===== src/rtl/fb_write_arbiter.sv =====
// -----------------------------------------------------------------------------
// fb_write_arbiter
//
// Shares the single framebuffer write port between NUM_REQ render clients
// (HUD number renderer, map tile blitter, sprite drawer, ...). Each client
// presents a valid/ready handshake. Grants rotate round-robin; a grant is
// released when its owner drops valid or after MAX_BURST accepted writes, and
// the next owner is picked in the same cycle so rotation costs no bubble.
// Accepted writes are registered toward VRAM. A write whose address lies
// outside 0..FB_WORDS-1 is still accepted but dropped, and flags err_oob.
//
// Optional feature macro: FB_ARB_FIXED_PRIO_EN
//   When defined, every arbitration point picks the lowest-index valid
//   requester (requester 0 has strict priority, for HUD-over-map overlay).
//   MAX_BURST still forces a release, but the re-pick may return the same
//   requester. When undefined, arbitration is round-robin.
//
// Ports:
//   clk        in   system clock
//   rstn       in   synchronous active-low reset
//   req_valid  in   [NUM_REQ]          per-requester write request
//   req_ready  out  [NUM_REQ]          per-requester accept (decoded from state)
//   req_addr   in   [NUM_REQ*ADDR_W]   packed addresses, req i at [i*ADDR_W +: ADDR_W]
//   req_data   in   [NUM_REQ*DATA_W]   packed pixel data, same packing
//   dst_addr   out  [ADDR_W]           framebuffer write address (registered)
//   dst_data   out  [DATA_W]           framebuffer write data (registered)
//   dst_wr     out                     one-cycle write strobe per performed write
//   grant_id   out  [clog2(NUM_REQ)]   current/last granted requester
//   busy       out                     high while a grant is held
//   err_oob    out                     sticky out-of-range drop flag
// -----------------------------------------------------------------------------
module fb_write_arbiter #(
  parameter int NUM_REQ   = 4,
  parameter int ADDR_W    = 19,
  parameter int DATA_W    = 16,
  parameter int MAX_BURST = 16,
  parameter int FB_WORDS  = 307200
) (
  input  logic                        clk,
  input  logic                        rstn,
  input  logic [NUM_REQ-1:0]          req_valid,
  output logic [NUM_REQ-1:0]          req_ready,
  input  logic [NUM_REQ*ADDR_W-1:0]   req_addr,
  input  logic [NUM_REQ*DATA_W-1:0]   req_data,
  output logic [ADDR_W-1:0]           dst_addr,
  output logic [DATA_W-1:0]           dst_data,
  output logic                        dst_wr,
  output logic [$clog2(NUM_REQ)-1:0]  grant_id,
  output logic                        busy,
  output logic                        err_oob
);

  localparam int GW = $clog2(NUM_REQ);
  localparam int BW = (MAX_BURST > 1) ? $clog2(MAX_BURST) : 1;
  localparam logic [BW-1:0]     BURST_LAST = BW'(MAX_BURST - 1);
  // One extra bit so the limit itself is representable next to the address.
  localparam logic [ADDR_W:0]   FB_LIMIT   = (ADDR_W + 1)'(FB_WORDS);
  localparam logic [GW-1:0]     GRANT_INIT = GW'(NUM_REQ - 1);

  typedef enum logic [0:0] {
    ST_IDLE  = 1'b0,
    ST_GRANT = 1'b1
  } state_e;

  state_e              state_r, state_s;
  logic [GW-1:0]       grant_r, grant_s;
  logic [GW-1:0]       last_grant_r, last_grant_s;
  logic [BW-1:0]       burst_cnt_r, burst_cnt_s;
  logic                release_s;
  logic                xfer_s;
  logic                in_range_s;
  logic [ADDR_W-1:0]   sel_addr_s;
  logic [DATA_W-1:0]   sel_data_s;

  logic [ADDR_W-1:0]   dst_addr_r;
  logic [DATA_W-1:0]   dst_data_r;
  logic                dst_wr_r;
  logic                err_oob_r;

  // Arbitration pick. Round-robin scans after+1, after+2, ... so that 'after'
  // itself is the last candidate; fixed priority takes the lowest index.
  function automatic logic [GW-1:0] pick_next(input logic [NUM_REQ-1:0] valid,
                                              input logic [GW-1:0]      after);
    logic [GW-1:0] pick;
`ifdef FB_ARB_FIXED_PRIO_EN
    pick = after;
    for (int i = NUM_REQ - 1; i >= 0; i--) begin
      if (valid[i]) begin
        pick = GW'(i);
      end else begin
        pick = pick;
      end
    end
`else
    logic found;
    int   idx;
    pick  = after;
    found = 1'b0;
    for (int k = 1; k <= NUM_REQ; k++) begin
      idx = (int'(after) + k) % NUM_REQ;
      if (!found && valid[idx]) begin
        pick  = GW'(idx);
        found = 1'b1;
      end else begin
        found = found;
      end
    end
`endif
    return pick;
  endfunction

  // Payload of the current owner and whether it lands inside the framebuffer.
  always_comb begin
    sel_addr_s = req_addr[grant_r*ADDR_W +: ADDR_W];
    sel_data_s = req_data[grant_r*DATA_W +: DATA_W];
    in_range_s = ({1'b0, sel_addr_s} < FB_LIMIT);
    xfer_s     = (state_r == ST_GRANT) && req_valid[grant_r];
  end

  // Next-state logic: grant selection, burst counting and release/re-pick.
  always_comb begin
    state_s      = state_r;
    grant_s      = grant_r;
    last_grant_s = last_grant_r;
    burst_cnt_s  = burst_cnt_r;
    release_s    = 1'b0;
    case (state_r)
      ST_IDLE: begin
        if (|req_valid) begin
          state_s     = ST_GRANT;
          grant_s     = pick_next(req_valid, last_grant_r);
          burst_cnt_s = {BW{1'b0}};
        end else begin
          state_s     = ST_IDLE;
        end
      end
      ST_GRANT: begin
        // Owner dropping valid ends the burst; so does its last allowed write.
        if (!req_valid[grant_r]) begin
          release_s = 1'b1;
        end else if (burst_cnt_r == BURST_LAST) begin
          release_s = 1'b1;
        end else begin
          burst_cnt_s = burst_cnt_r + BW'(1);
        end
        if (release_s) begin
          last_grant_s = grant_r;
          burst_cnt_s  = {BW{1'b0}};
          // Re-pick in the same cycle so the port never idles between owners.
          if (|req_valid) begin
            state_s = ST_GRANT;
            grant_s = pick_next(req_valid, grant_r);
          end else begin
            state_s = ST_IDLE;
          end
        end else begin
          state_s = ST_GRANT;
        end
      end
      default: begin
        state_s = ST_IDLE;
      end
    endcase
  end

  // Arbiter state registers.
  always_ff @(posedge clk) begin
    if (!rstn) begin
      state_r      <= ST_IDLE;
      grant_r      <= {GW{1'b0}};
      last_grant_r <= GRANT_INIT;
      burst_cnt_r  <= {BW{1'b0}};
    end else begin
      state_r      <= state_s;
      grant_r      <= grant_s;
      last_grant_r <= last_grant_s;
      burst_cnt_r  <= burst_cnt_s;
    end
  end

  // Registered write port; out-of-range writes are swallowed and flagged.
  always_ff @(posedge clk) begin
    if (!rstn) begin
      dst_addr_r <= {ADDR_W{1'b0}};
      dst_data_r <= {DATA_W{1'b0}};
      dst_wr_r   <= 1'b0;
      err_oob_r  <= 1'b0;
    end else begin
      dst_wr_r <= xfer_s && in_range_s;
      if (xfer_s && in_range_s) begin
        dst_addr_r <= sel_addr_s;
        dst_data_r <= sel_data_s;
      end else begin
        dst_addr_r <= dst_addr_r;
        dst_data_r <= dst_data_r;
      end
      if (xfer_s && !in_range_s) begin
        err_oob_r <= 1'b1;
      end else begin
        err_oob_r <= err_oob_r;
      end
    end
  end

  // Ready is a pure decode of the held grant, so it never depends on valid.
  always_comb begin
    req_ready = {NUM_REQ{1'b0}};
    if (state_r == ST_GRANT) begin
      req_ready[grant_r] = 1'b1;
    end else begin
      req_ready = {NUM_REQ{1'b0}};
    end
  end

  assign dst_addr = dst_addr_r;
  assign dst_data = dst_data_r;
  assign dst_wr   = dst_wr_r;
  assign grant_id = grant_r;
  assign busy     = (state_r == ST_GRANT);
  assign err_oob  = err_oob_r;

endmodule


===== config.mk =====
export PLATFORM = ihp-sg13g2
export DESIGN_NAME = fb_write_arbiter
export DESIGN_NICKNAME = d
export VERILOG_FILES = /design/src/rtl/fb_write_arbiter.sv
export SDC_FILE = /design/constraint.sdc
export NUM_CORES = 1
export LEC_CHECK = 0
export ABC_AREA = 1
export ABC_CLOCK_PERIOD_IN_PS = 3200
export BUFFER_PORTS_ARGS = -buffer_cell sg13g2_buf_2
export CAP_MARGIN = 40
export CORE_UTILIZATION = 30
export DETAILED_ROUTE_END_ITERATION = 8
export PLACE_DENSITY = 0.59
export SLEW_MARGIN = 0
export SYNTH_ARGS = -nofsm -noshare
export SYNTH_HDL_FRONTEND = slang
export SYNTH_SLANG_ARGS = --single-unit

===== constraint.sdc =====
create_clock -name clk -period 3.2 [get_ports clk]
set_input_delay 0 -clock clk [delete_from_list [all_inputs] [get_ports clk]]
set_output_delay 0 -clock clk [all_outputs]
set_load 0.005 [all_outputs]

==> results.toml, run 1 <==
[pwr]
total_power_mw = 2.79
pwr-share-clk_pct = 12.6
p_int_mw = 1.91
seqPwrFrac_pct = 39.2
max-vdd-ir-drop_mv = 6.21
swShare_pct = 31.4
power_density_mw_per_mm2 = 327
switchingPower_mw = 0.875
p_comb_share_pct = 48.1
p_leak_nw = 819

[synthesis]
ys_seq_area_share_pct = 35.0
synth-simple-area-share_pct = 39.9
muxShareOfSynthArea_pct = 0
synth_comb_area_leader = "simple AND/OR/NAND/NOR gates"
syn_avg_cell_area_um2 = 13.7
yosys_register_bits = 46
netlist_instances = 469
syn-cell-area_mm2 = 0.00644
synth_warnings = 1
synth-xor-area-share_pct = 0.451
synth_compound_area_share_pct = 14.3
synth_cell_type_count = 28

[hold_path]
hp-start = "req_valid[2]"
min_path_cells = 3
hold_end = "busy$_SDFF_PN0_"
hold_class = "input pin to flip-flop"

[timing]
finClkSkew_ns = 0.00331
slew_headroom_pct = 84.5
max_freq_ghz = 0.517
hold_viol_final = 0
period_share_pct = 60.4
rsz0062_at_grt = "no"
drv_slew = 0
worstMarginPinSlew_ns = 0.389
tns_ns = 0
fin_crit_ns = 1.93
finalSetupViolCount = 0
fanout_violations = 0

[cells_and_area]
antenna_cells = 0
fin_area_mm2 = 0.00851
drive_above_1_share_pct = 37.0
area.growth.synth_to_final_pct = 32.3
fill_cells = 1386
final_nets = 870

[critical_path]
crit_required_ns = 3.25
cpMaxStageDelayCell = "dfrbpq_1"
rr_worst_depth = 11
crit_top_cell = "buf_1"
rrSetupSlack_ns = 1.27
crit_path_end_kind = "flip-flop"
reg2reg_from = "grant_id[0]$_SDFFE_PN0P_"
cp.arrival_ns = 1.98
crit_chain = "buf_1 -> nand2_1 -> o21ai_1 -> nand2b_1 -> nand3_1 -> inv_1 -> nand2_2 -> buf_1 -> buf_1 -> nand2b_2 -> nor2b_2"
startpoint = "grant_id[0]$_SDFFE_PN0P_"
cp-start-kind = "flip-flop"
critPathMaxFanout = 8
rr_endpoint = "dst_addr[2]$_SDFFE_PN0P_"
crit_type = "flip-flop to flip-flop"
crit_path_max_incr_delay_ns = 0.30

[route]
drt-metal2-wl_mm = 9.13
viasPerCell = 5.33
wirelength_mm = 18.3
drc_errors = 0
firstDrtPassIters = 4
wl_metal3_mm = 8.90
drtAntennaViolNets = 0
vias = 3860
dr_wl_metal4_um = 233
routedWlPerCell_um = 25.2
drt_iter0_drc = 201

[floorplan]
start_util_pct = 30.7
rows = 38
fp.dieW_um = 181
coreArea_mm2 = 0.0210
ios = 190
fp.dieH_um = 181
dieArea_mm2 = 0.0329
n_tap_cell = 0

[global_routing]
grt_max_degree = 9
grt_pass1_vias = 4103
grt_usage_pct = 7.41
grt_pass1_wl_mm = 27.8
antenna_found_initial = 0
grt_overflow = 0

[clock_network]
cts_inserted_buffers = 9
clk_pin_slew_ns = 0.03
cts_resized = 0
clk_latency_ns = 0.17
cts_hold_buf = 0
clk_root_buffer_cell = "buf_8"
h-tree-depth = 3
clk_path_buf_depth = 2
clock-sinks = 46
postCtsSetupBuffers = 0
cts_tree = "done"

[placement]
placed_cell_area_mm2 = 0.00829
gp_congestion = 0.613
io_buffers = 189
hpwl_mm = 15.8

[flow_run]
cap_violations = 0

[outcome]
status = "complete, no violations"
[how the worst max path moves through the flow]
| stage | end | depth (start not counted) | slack (ns) |
|---|---|---|---|
| 5_1_grt | dst_addr[2]$_SDFFE_PN0P_ | 11 | 1.05 |
| 6_report | dst_addr[2]$_SDFFE_PN0P_ | 11 | 1.27 |
| 3_3_place_gp | dst_addr[6]$_SDFFE_PN0P_ | 11 | 1.32 |
| 2_1_floorplan | dst_addr[0]$_SDFFE_PN0P_ | 16 | 1.90 |
| 3_5_place_dp | dst_addr[2]$_SDFFE_PN0P_ | 11 | 1.26 |
| 4_1_cts | dst_addr[2]$_SDFFE_PN0P_ | 11 | 1.23 |
[stage by stage]
stage          cells  utilization (%)  setup slack (ns)  hold WS (ns)
6_report         724             40.6              1.27         0.131
3_5_place_dp     713             39.6              1.26         0.232
2_1_floorplan    514                -              1.90         0.151
5_1_grt          724             40.6              1.05         0.147
3_3_place_gp     713             39.6              1.32         0.240
4_1_cts          724             40.6              1.23         0.124
[layout by cell type (no fill, tap or decap)]
cell / instances
a21oi_1: 12
a22oi_1: 62
and2_1: 29
buf_1: 43
buf_2: 189
buf_8: 9
dfrbpq_1: 46
inv_1: 25
inv_2: 1
inv_4: 1
inv_8: 1
nand2_1: 70
nand2_2: 7
nand2b_1: 10
nand2b_2: 28
nand3_1: 45
nor2_1: 27
nor2_2: 4
nor2b_1: 14
nor2b_2: 28
nor3_1: 9
nor4_1: 1
o21ai_1: 15
tiehi: 46
xnor2_1: 1
xor2_1: 1
[registers in the layout, indices dropped and copies added (netlist names)]
| signal | count |
|---|---|
| dst_addr | 19 |
| err_oob | 1 |
| last_grant_r | 2 |
| burst_cnt_r | 4 |
| dst_data | 16 |
| dst_wr | 1 |
| grant_id | 2 |
| busy | 1 |
[area by class of cell]
class	instances	area [um^2]	area share, %
Tie cell	46	334	3.92
Sequential cell	46	2250	26.5
Clock buffer	9	212	2.49
Multi-Input combinational cell	363	3520	41.3
Timing Repair Buffer	232	2030	23.8
Inverter	26	161	1.90
Clock inverter	2	10.9	0.128
[power groups by stage]
stage / Combinational [mW] / Sequential, mW / Clock [mW]
4_1_cts: 1.36 / 1.10 / 0.363
5_1_grt: 1.49 / 1.11 / 0.386
3_3_place_gp: 1.34 / 1.10 / 0
6_report: 1.34 / 1.09 / 0.352
2_1_floorplan: 1.05 / 1.08 / 0
3_5_place_dp: 1.35 / 1.10 / 0
[synth_stat cells]
cell	count	area, um^2
buf_8	6	142
buf_4	4	58.1
a22oi_1	62	673
nand3_1	45	408
nor2b_1	14	127
nor2_2	4	43.5
nand2_2	7	76.2
buf_1	11	79.8
tiehi	1	7.26
nand2_1	70	508
nand2b_1	10	90.7
buf_2	9	81.6
o21ai_1	15	136
buf_16	3	136
nor3_1	9	81.6
inv_4	1	10.9
nor2_1	27	196
nand2b_2	28	406
a21oi_1	12	109
inv_2	1	7.26
nor2b_2	28	356
and2_1	29	263
inv_8	1	18.1
dfrbpq_1	46	2250
xnor2_1	1	14.5
xor2_1	1	14.5
inv_1	23	125
nor4_1	1	10.9
[kinds of logic (layout without fill, tap and decap cells)]
logic type / after synthesis / after routing
buffers and inverters: 59 / 269
xor gates and xnor gates: 2 / 2
DFF: 46 / 46
other: 1 / 46
and+or+nand+nor: 272 / 272
AOI/OAI and AO/OA: 89 / 89
[worst max-delay path: cells and delay by family (launching register included)]
kind            cells  cell delay [ns]
simple gates        6             0.67
buf+inv             4             0.78
compound gates      1             0.08
flops               1             0.30
[metal layers]
layer	vias to the layer above	track usage, %	share of wire [%]
Metal1	2074	-	-
Metal2	1730	17.6	50
Metal3	56	12.6	49
Metal4	0	0	1.3
Metal5	-	0	0
Note: power is estimated with default switching activity, not from simulation.
==> inputs of run 2 (changes only) <==
ABC_CLOCK_PERIOD_IN_PS = 1900   (was 3200)
clock period = 1.9 ns   (was 3.2 ns; I/O delays follow)
==> results.toml, run 2 (synthesis gave the netlist of run 1 again) <==
[critical_path]
crit_top_cell = "buf_1"
rrSetupSlack_ns = 0.17
crit_path_end_kind = "flip-flop"
reg2reg_from = "grant_id[0]$_SDFFE_PN0P_"
cpMaxStageDelayCell = "dfrbpq_1"
crit_required_ns = 1.96
crit_type = "flip-flop to flip-flop"
critPathMaxFanout = 8
cp-start-kind = "flip-flop"
cp_top_family = "buffers and inverters"
crit_chain = "buf_1 -> nand2_1 -> o21ai_1 -> nand2b_1 -> nand3_1 -> inv_1 -> buf_1 -> buf_1 -> nand3_1 -> nand2_1 -> nor2b_2"
cp.arrival_ns = 1.79
crit_buf_inv = 4
rr_worst_depth = 11
crit_path_max_incr_delay_ns = 0.31
rr_endpoint = "dst_addr[2]$_SDFFE_PN0P_"

[placement]
placed_cell_area_mm2 = 0.00831
hpwl_mm = 15.7
gp_congestion = 0.616
io_buffers = 189

[timing]
slew_headroom_pct = 84.2
rsz0062_at_grt = "no"
max_freq_ghz = 0.578
tns_ns = 0
finalSetupViolCount = 0
finClkSkew_ns = 0.00265
fin_crit_ns = 1.73
worstMarginPinSlew_ns = 0.397
period_share_pct = 91.0
fanout_violations = 0
hold_viol_final = 0
drv_slew = 0

[flow_run]
cap_violations = 0

[hold_path]
hold_end = "dst_addr[1]$_SDFFE_PN0P_"
hp-start = "rstn"
hold_class = "input pin to flip-flop"
min_path_cells = 3

[clock_network]
cts_resized = 0
h-tree-depth = 3
clock-sinks = 46
cts_inserted_buffers = 9
clk_latency_ns = 0.17
clk_root_buffer_cell = "buf_8"
cts_tree = "done"
clk_pin_slew_ns = 0.03
postCtsSetupBuffers = 0
cts_hold_buf = 0
clk_path_buf_depth = 2

[route]
drtAntennaViolNets = 0
drt_iter0_drc = 202
routedWlPerCell_um = 25.3
firstDrtPassIters = 4
viasPerCell = 5.33
drc_errors = 0
wirelength_mm = 18.3
vias = 3859

[floorplan]
start_util_pct = 30.7
coreArea_mm2 = 0.0210
rows = 38
dieArea_mm2 = 0.0329
n_tap_cell = 0
fp.dieH_um = 181
ios = 190
fp.dieW_um = 181

[cells_and_area]
final_common_cell = "buf_2"
fill_cells = 1398
final_nets = 870
fin_area_mm2 = 0.00853
final_cell_mix = "191 x buf_2, 70 x nand2_1, 62 x a22oi_1"
drive_above_1_share_pct = 37.4
multi_input_comb_area_mm2 = 0.00352
antenna_cells = 0
largest_reg_flops = 19
seqCellArea_mm2 = 0.00225
area.growth.synth_to_final_pct = 32.6

[global_routing]
grt_pass1_vias = 3986
grt_overflow = 0
grt_pass1_wl_mm = 27.5
antenna_found_initial = 0
grt_usage_pct = 7.35
grt_max_degree = 9

[outcome]
status = "complete, no violations"

[pwr]
p_leak_nw = 815
power_density_mw_per_mm2 = 554
max-vdd-ir-drop_mv = 11.9
run 2: worst max path at each step:
stage / startpoint / to / depth (start not counted)
final: grant_id[0]$_SDFFE_PN0P_ / dst_addr[2]$_SDFFE_PN0P_ / 11
after global routing: grant_id[0]$_SDFFE_PN0P_ / dst_data[2]$_SDFFE_PN0P_ / 10
after CTS: grant_id[0]$_SDFFE_PN0P_ / dst_data[4]$_SDFFE_PN0P_ / 10
after detailed placement: grant_id[0]$_SDFFE_PN0P_ / dst_data[2]$_SDFFE_PN0P_ / 10
after global placement: grant_id[0]$_SDFFE_PN0P_ / dst_addr[6]$_SDFFE_PN0P_ / 10
after floorplan: grant_id[1]$_SDFFE_PN0P_ / dst_addr[0]$_SDFFE_PN0P_ / 16
run 2: cell type report:
type,instances,share of cell area (%)
Clock inverter,2,0.128
Tie cell,46,3.91
Timing Repair Buffer,232,24.0
Sequential cell,46,26.4
Inverter,26,1.89
Clock buffer,9,2.49
Multi-Input combinational cell,363,41.2
run 2: power breakdown:
part | switching, mW | internal [mW]
logic | 1.13 | 1.16
registers | 0.119 | 1.72
clock network | 0.252 | 0.351
run 2: metrics by stage:
stage / power, mW / util (%) / instances / hold WS [ns] / setup slack [ns]
after floorplan: 3.59 / - / 514 / 0.151 / 0.598
after global placement: 4.12 / 39.7 / 713 / 0.223 / 0.238
after detailed placement: 4.15 / 39.7 / 713 / 0.230 / 0.183
after CTS: 4.78 / 40.7 / 724 / 0.0375 / 0.173
after global routing: 5.07 / 40.7 / 724 / 0.0452 / 0.00827
final: 4.73 / 40.7 / 724 / 0.0514 / 0.171
run 2: worst reg2reg max path, delay by kind of cell, from the launching register on:
kind / cells / stage delay (ns)
DFF: 1 / 0.31
buffers and inverters: 4 / 0.73
and+or+nand+nor: 6 / 0.51
AOI/OAI and AO/OA: 1 / 0.07
run 2: per-layer routing:
layer / GRT usage [%] / vias to the layer above / routed length, um
Metal4: 0 / 2 / 226
Metal5: 0 / - / 7
Metal1: - / 2075 / -
Metal2: 17.3 / 1716 / 9110
Metal3: 12.6 / 66 / 8980
==> inputs of run 3 (changes only) <==
ABC_CLOCK_PERIOD_IN_PS = 1500   (was 1900)
PLACE_DENSITY = 0.61   (was 0.59)
clock period = 1.5 ns   (was 1.9 ns; I/O delays follow)
==> results.toml, run 3 (synthesis gave the netlist of run 1 again) <==
[critical_path]
crit_end = "dst_data[14]$_SDFFE_PN0P_"
crit_required_ns = 1.55
rr_endpoint = "dst_data[14]$_SDFFE_PN0P_"
cp.arrival_ns = 1.44
reg2reg_from = "grant_id[0]$_SDFFE_PN0P_"
rrSetupSlack_ns = 0.11
rr_worst_depth = 13
cpMaxStageDelayCell = "dfrbpq_2"
cp-start-kind = "flip-flop"
startpoint = "grant_id[0]$_SDFFE_PN0P_"
crit_top_cell = "nand2_2"
crit_chain = "buf_8 -> nand2_2 -> inv_4 -> a22oi_1 -> nand3_1 -> nor2_2 -> nand2_2 -> nand2_2 -> nand2_2 -> buf_8 -> buf_4 -> nand2b_1 -> nor2b_1"
crit_path_max_incr_delay_ns = 0.19
crit_path_end_kind = "flip-flop"
crit_type = "flip-flop to flip-flop"
critPathMaxFanout = 8

[cells_and_area]
seqCellArea_mm2 = 0.00226
postLayoutCoreUtil_pct = 42.3
largest_reg_flops = 19
antenna_cells = 0
multi_input_comb_area_mm2 = 0.00354
fin_area_mm2 = 0.00887
final_common_cell = "buf_2"
final_nets = 890
drive_above_1_share_pct = 40.7
fill_cells = 1369
final_cell_mix = "201 x buf_2, 68 x nand2_1, 62 x a22oi_1"
area.growth.synth_to_final_pct = 37.8

[pwr]
seqPwrFrac_pct = 37.0
p_comb_share_pct = 50.9
p_leak_nw = 803
swShare_pct = 31.3
pwr-share-clk_pct = 12.1
switchingPower_mw = 1.96
power_density_mw_per_mm2 = 707
max-vdd-ir-drop_mv = 16.2
p_int_mw = 4.31

[floorplan]
dieArea_mm2 = 0.0329
ios = 190
coreArea_mm2 = 0.0210
fp.dieW_um = 181
n_tap_cell = 0
rows = 38
fp.dieH_um = 181
start_util_pct = 30.7

[timing]
worstMarginPinSlew_ns = 0.208
max_freq_ghz = 0.719
fanout_violations = 0
fin_crit_ns = 1.39
tns_ns = 0
hold_viol_final = 0
finalSetupViolCount = 0
finClkSkew_ns = 0.00311
drv_slew = 0
period_share_pct = 92.8
slew_headroom_pct = 91.7

[global_routing]
grt_overflow = 0
grt_max_degree = 9
antenna_found_initial = 0
grt_pass1_wl_mm = 28.1
grt_usage_pct = 7.55
grt_pass1_vias = 4116

[route]
drc_errors = 0
firstDrtPassIters = 4
viasPerCell = 5.32
drtAntennaViolNets = 0
vias = 3956
drt_iter0_drc = 289
wirelength_mm = 18.9
routedWlPerCell_um = 25.4

[outcome]
status = "complete, no violations"

[clock_network]
clk_root_buffer_cell = "buf_8"
clock-sinks = 46
h-tree-depth = 3
cts_tree = "done"
clk_path_buf_depth = 2
clk_latency_ns = 0.17
clk_pin_slew_ns = 0.03
cts_inserted_buffers = 9

[placement]
hpwl_mm = 16.0
placed_cell_area_mm2 = 0.00843
gp_congestion = 0.630
io_buffers = 189

[hold_path]
hold_class = "input pin to flip-flop"

[flow_run]
cap_violations = 0
run 3: cell types whose count changed in the layout (fill, tap and decap cells not counted), moves of 3 or more:
cell,change
nor2_1,-3
nor2_2,+3
buf_2,+10
buf_8,+4
buf_4,+9
buf_1,-4
run 3: worst min-delay path by stage:
stage / depth (start not counted) / slack (ns) / start / to
global route: 4 / 0.18 / req_valid[2] / busy$_SDFF_PN0_
floorplan: 2 / 0.15 / req_valid[2] / busy$_SDFF_PN0_
global placement: 3 / 0.19 / rstn / dst_addr[1]$_SDFFE_PN0P_
detailed placement: 3 / 0.19 / rstn / dst_addr[1]$_SDFFE_PN0P_
CTS: 4 / 0.16 / req_valid[2] / busy$_SDFF_PN0_
finish: 4 / 0.18 / req_valid[2] / busy$_SDFF_PN0_
run 3: per-stage QoR:
step	hold WS, ns	instances	setup slack (ns)	power [mW]
after CTS	0.164	736	0.0150	6.19
final	0.178	744	0.108	6.28
after global placement	0.188	721	-0.0153	5.32
after floorplan	0.151	514	0.198	4.55
after detailed placement	0.191	721	-0.0785	5.36
after global routing	0.184	744	-0.000483	6.70
run 3: area by class of cell:
cell class	count	area share, %
clock buffer	9	2.39
tie	46	3.76
multi-input combinational	363	39.9
sequential	46	25.4
inverter	26	1.86
timing repair buffer	252	26.5
clock inverter	2	0.123
run 3: power by group through the flow:
stage / combinational [mW] / sequential (mW) / clock [mW]
after floorplan: 2.24 / 2.30 / 0
after global placement: 2.99 / 2.33 / 0
after detailed placement: 3.02 / 2.34 / 0
after CTS: 3.08 / 2.33 / 0.787
after global routing: 3.51 / 2.36 / 0.835
final: 3.19 / 2.32 / 0.760
run 3: what timing repair did:
action / CTS / global route
setup buffers: 3 / 8
hold buffers: 1 / 0
setup endpoints to repair: 20 / 35
pin swaps: 2 / 4
hold endpoints to repair: 1 / 0
gates resized for setup: 9 / 27
run 3: layer usage:
metal	vias to the layer above	routed length (um)	GRT usage (%)
Metal1	2114	-	-
Metal2	1760	9140	17.7
Metal3	82	9230	13.0
Metal4	0	494	0
Metal5	-	0	0
run 3: worst max-delay path: cells and delay by family (launching register included):
family / cells / cell delay, ns
buffers and inverters: 4 / 0.34
AO/OA/AOI/OAI: 1 / 0.08
AND/OR/NAND/NOR: 8 / 0.67
flip-flops: 1 / 0.19
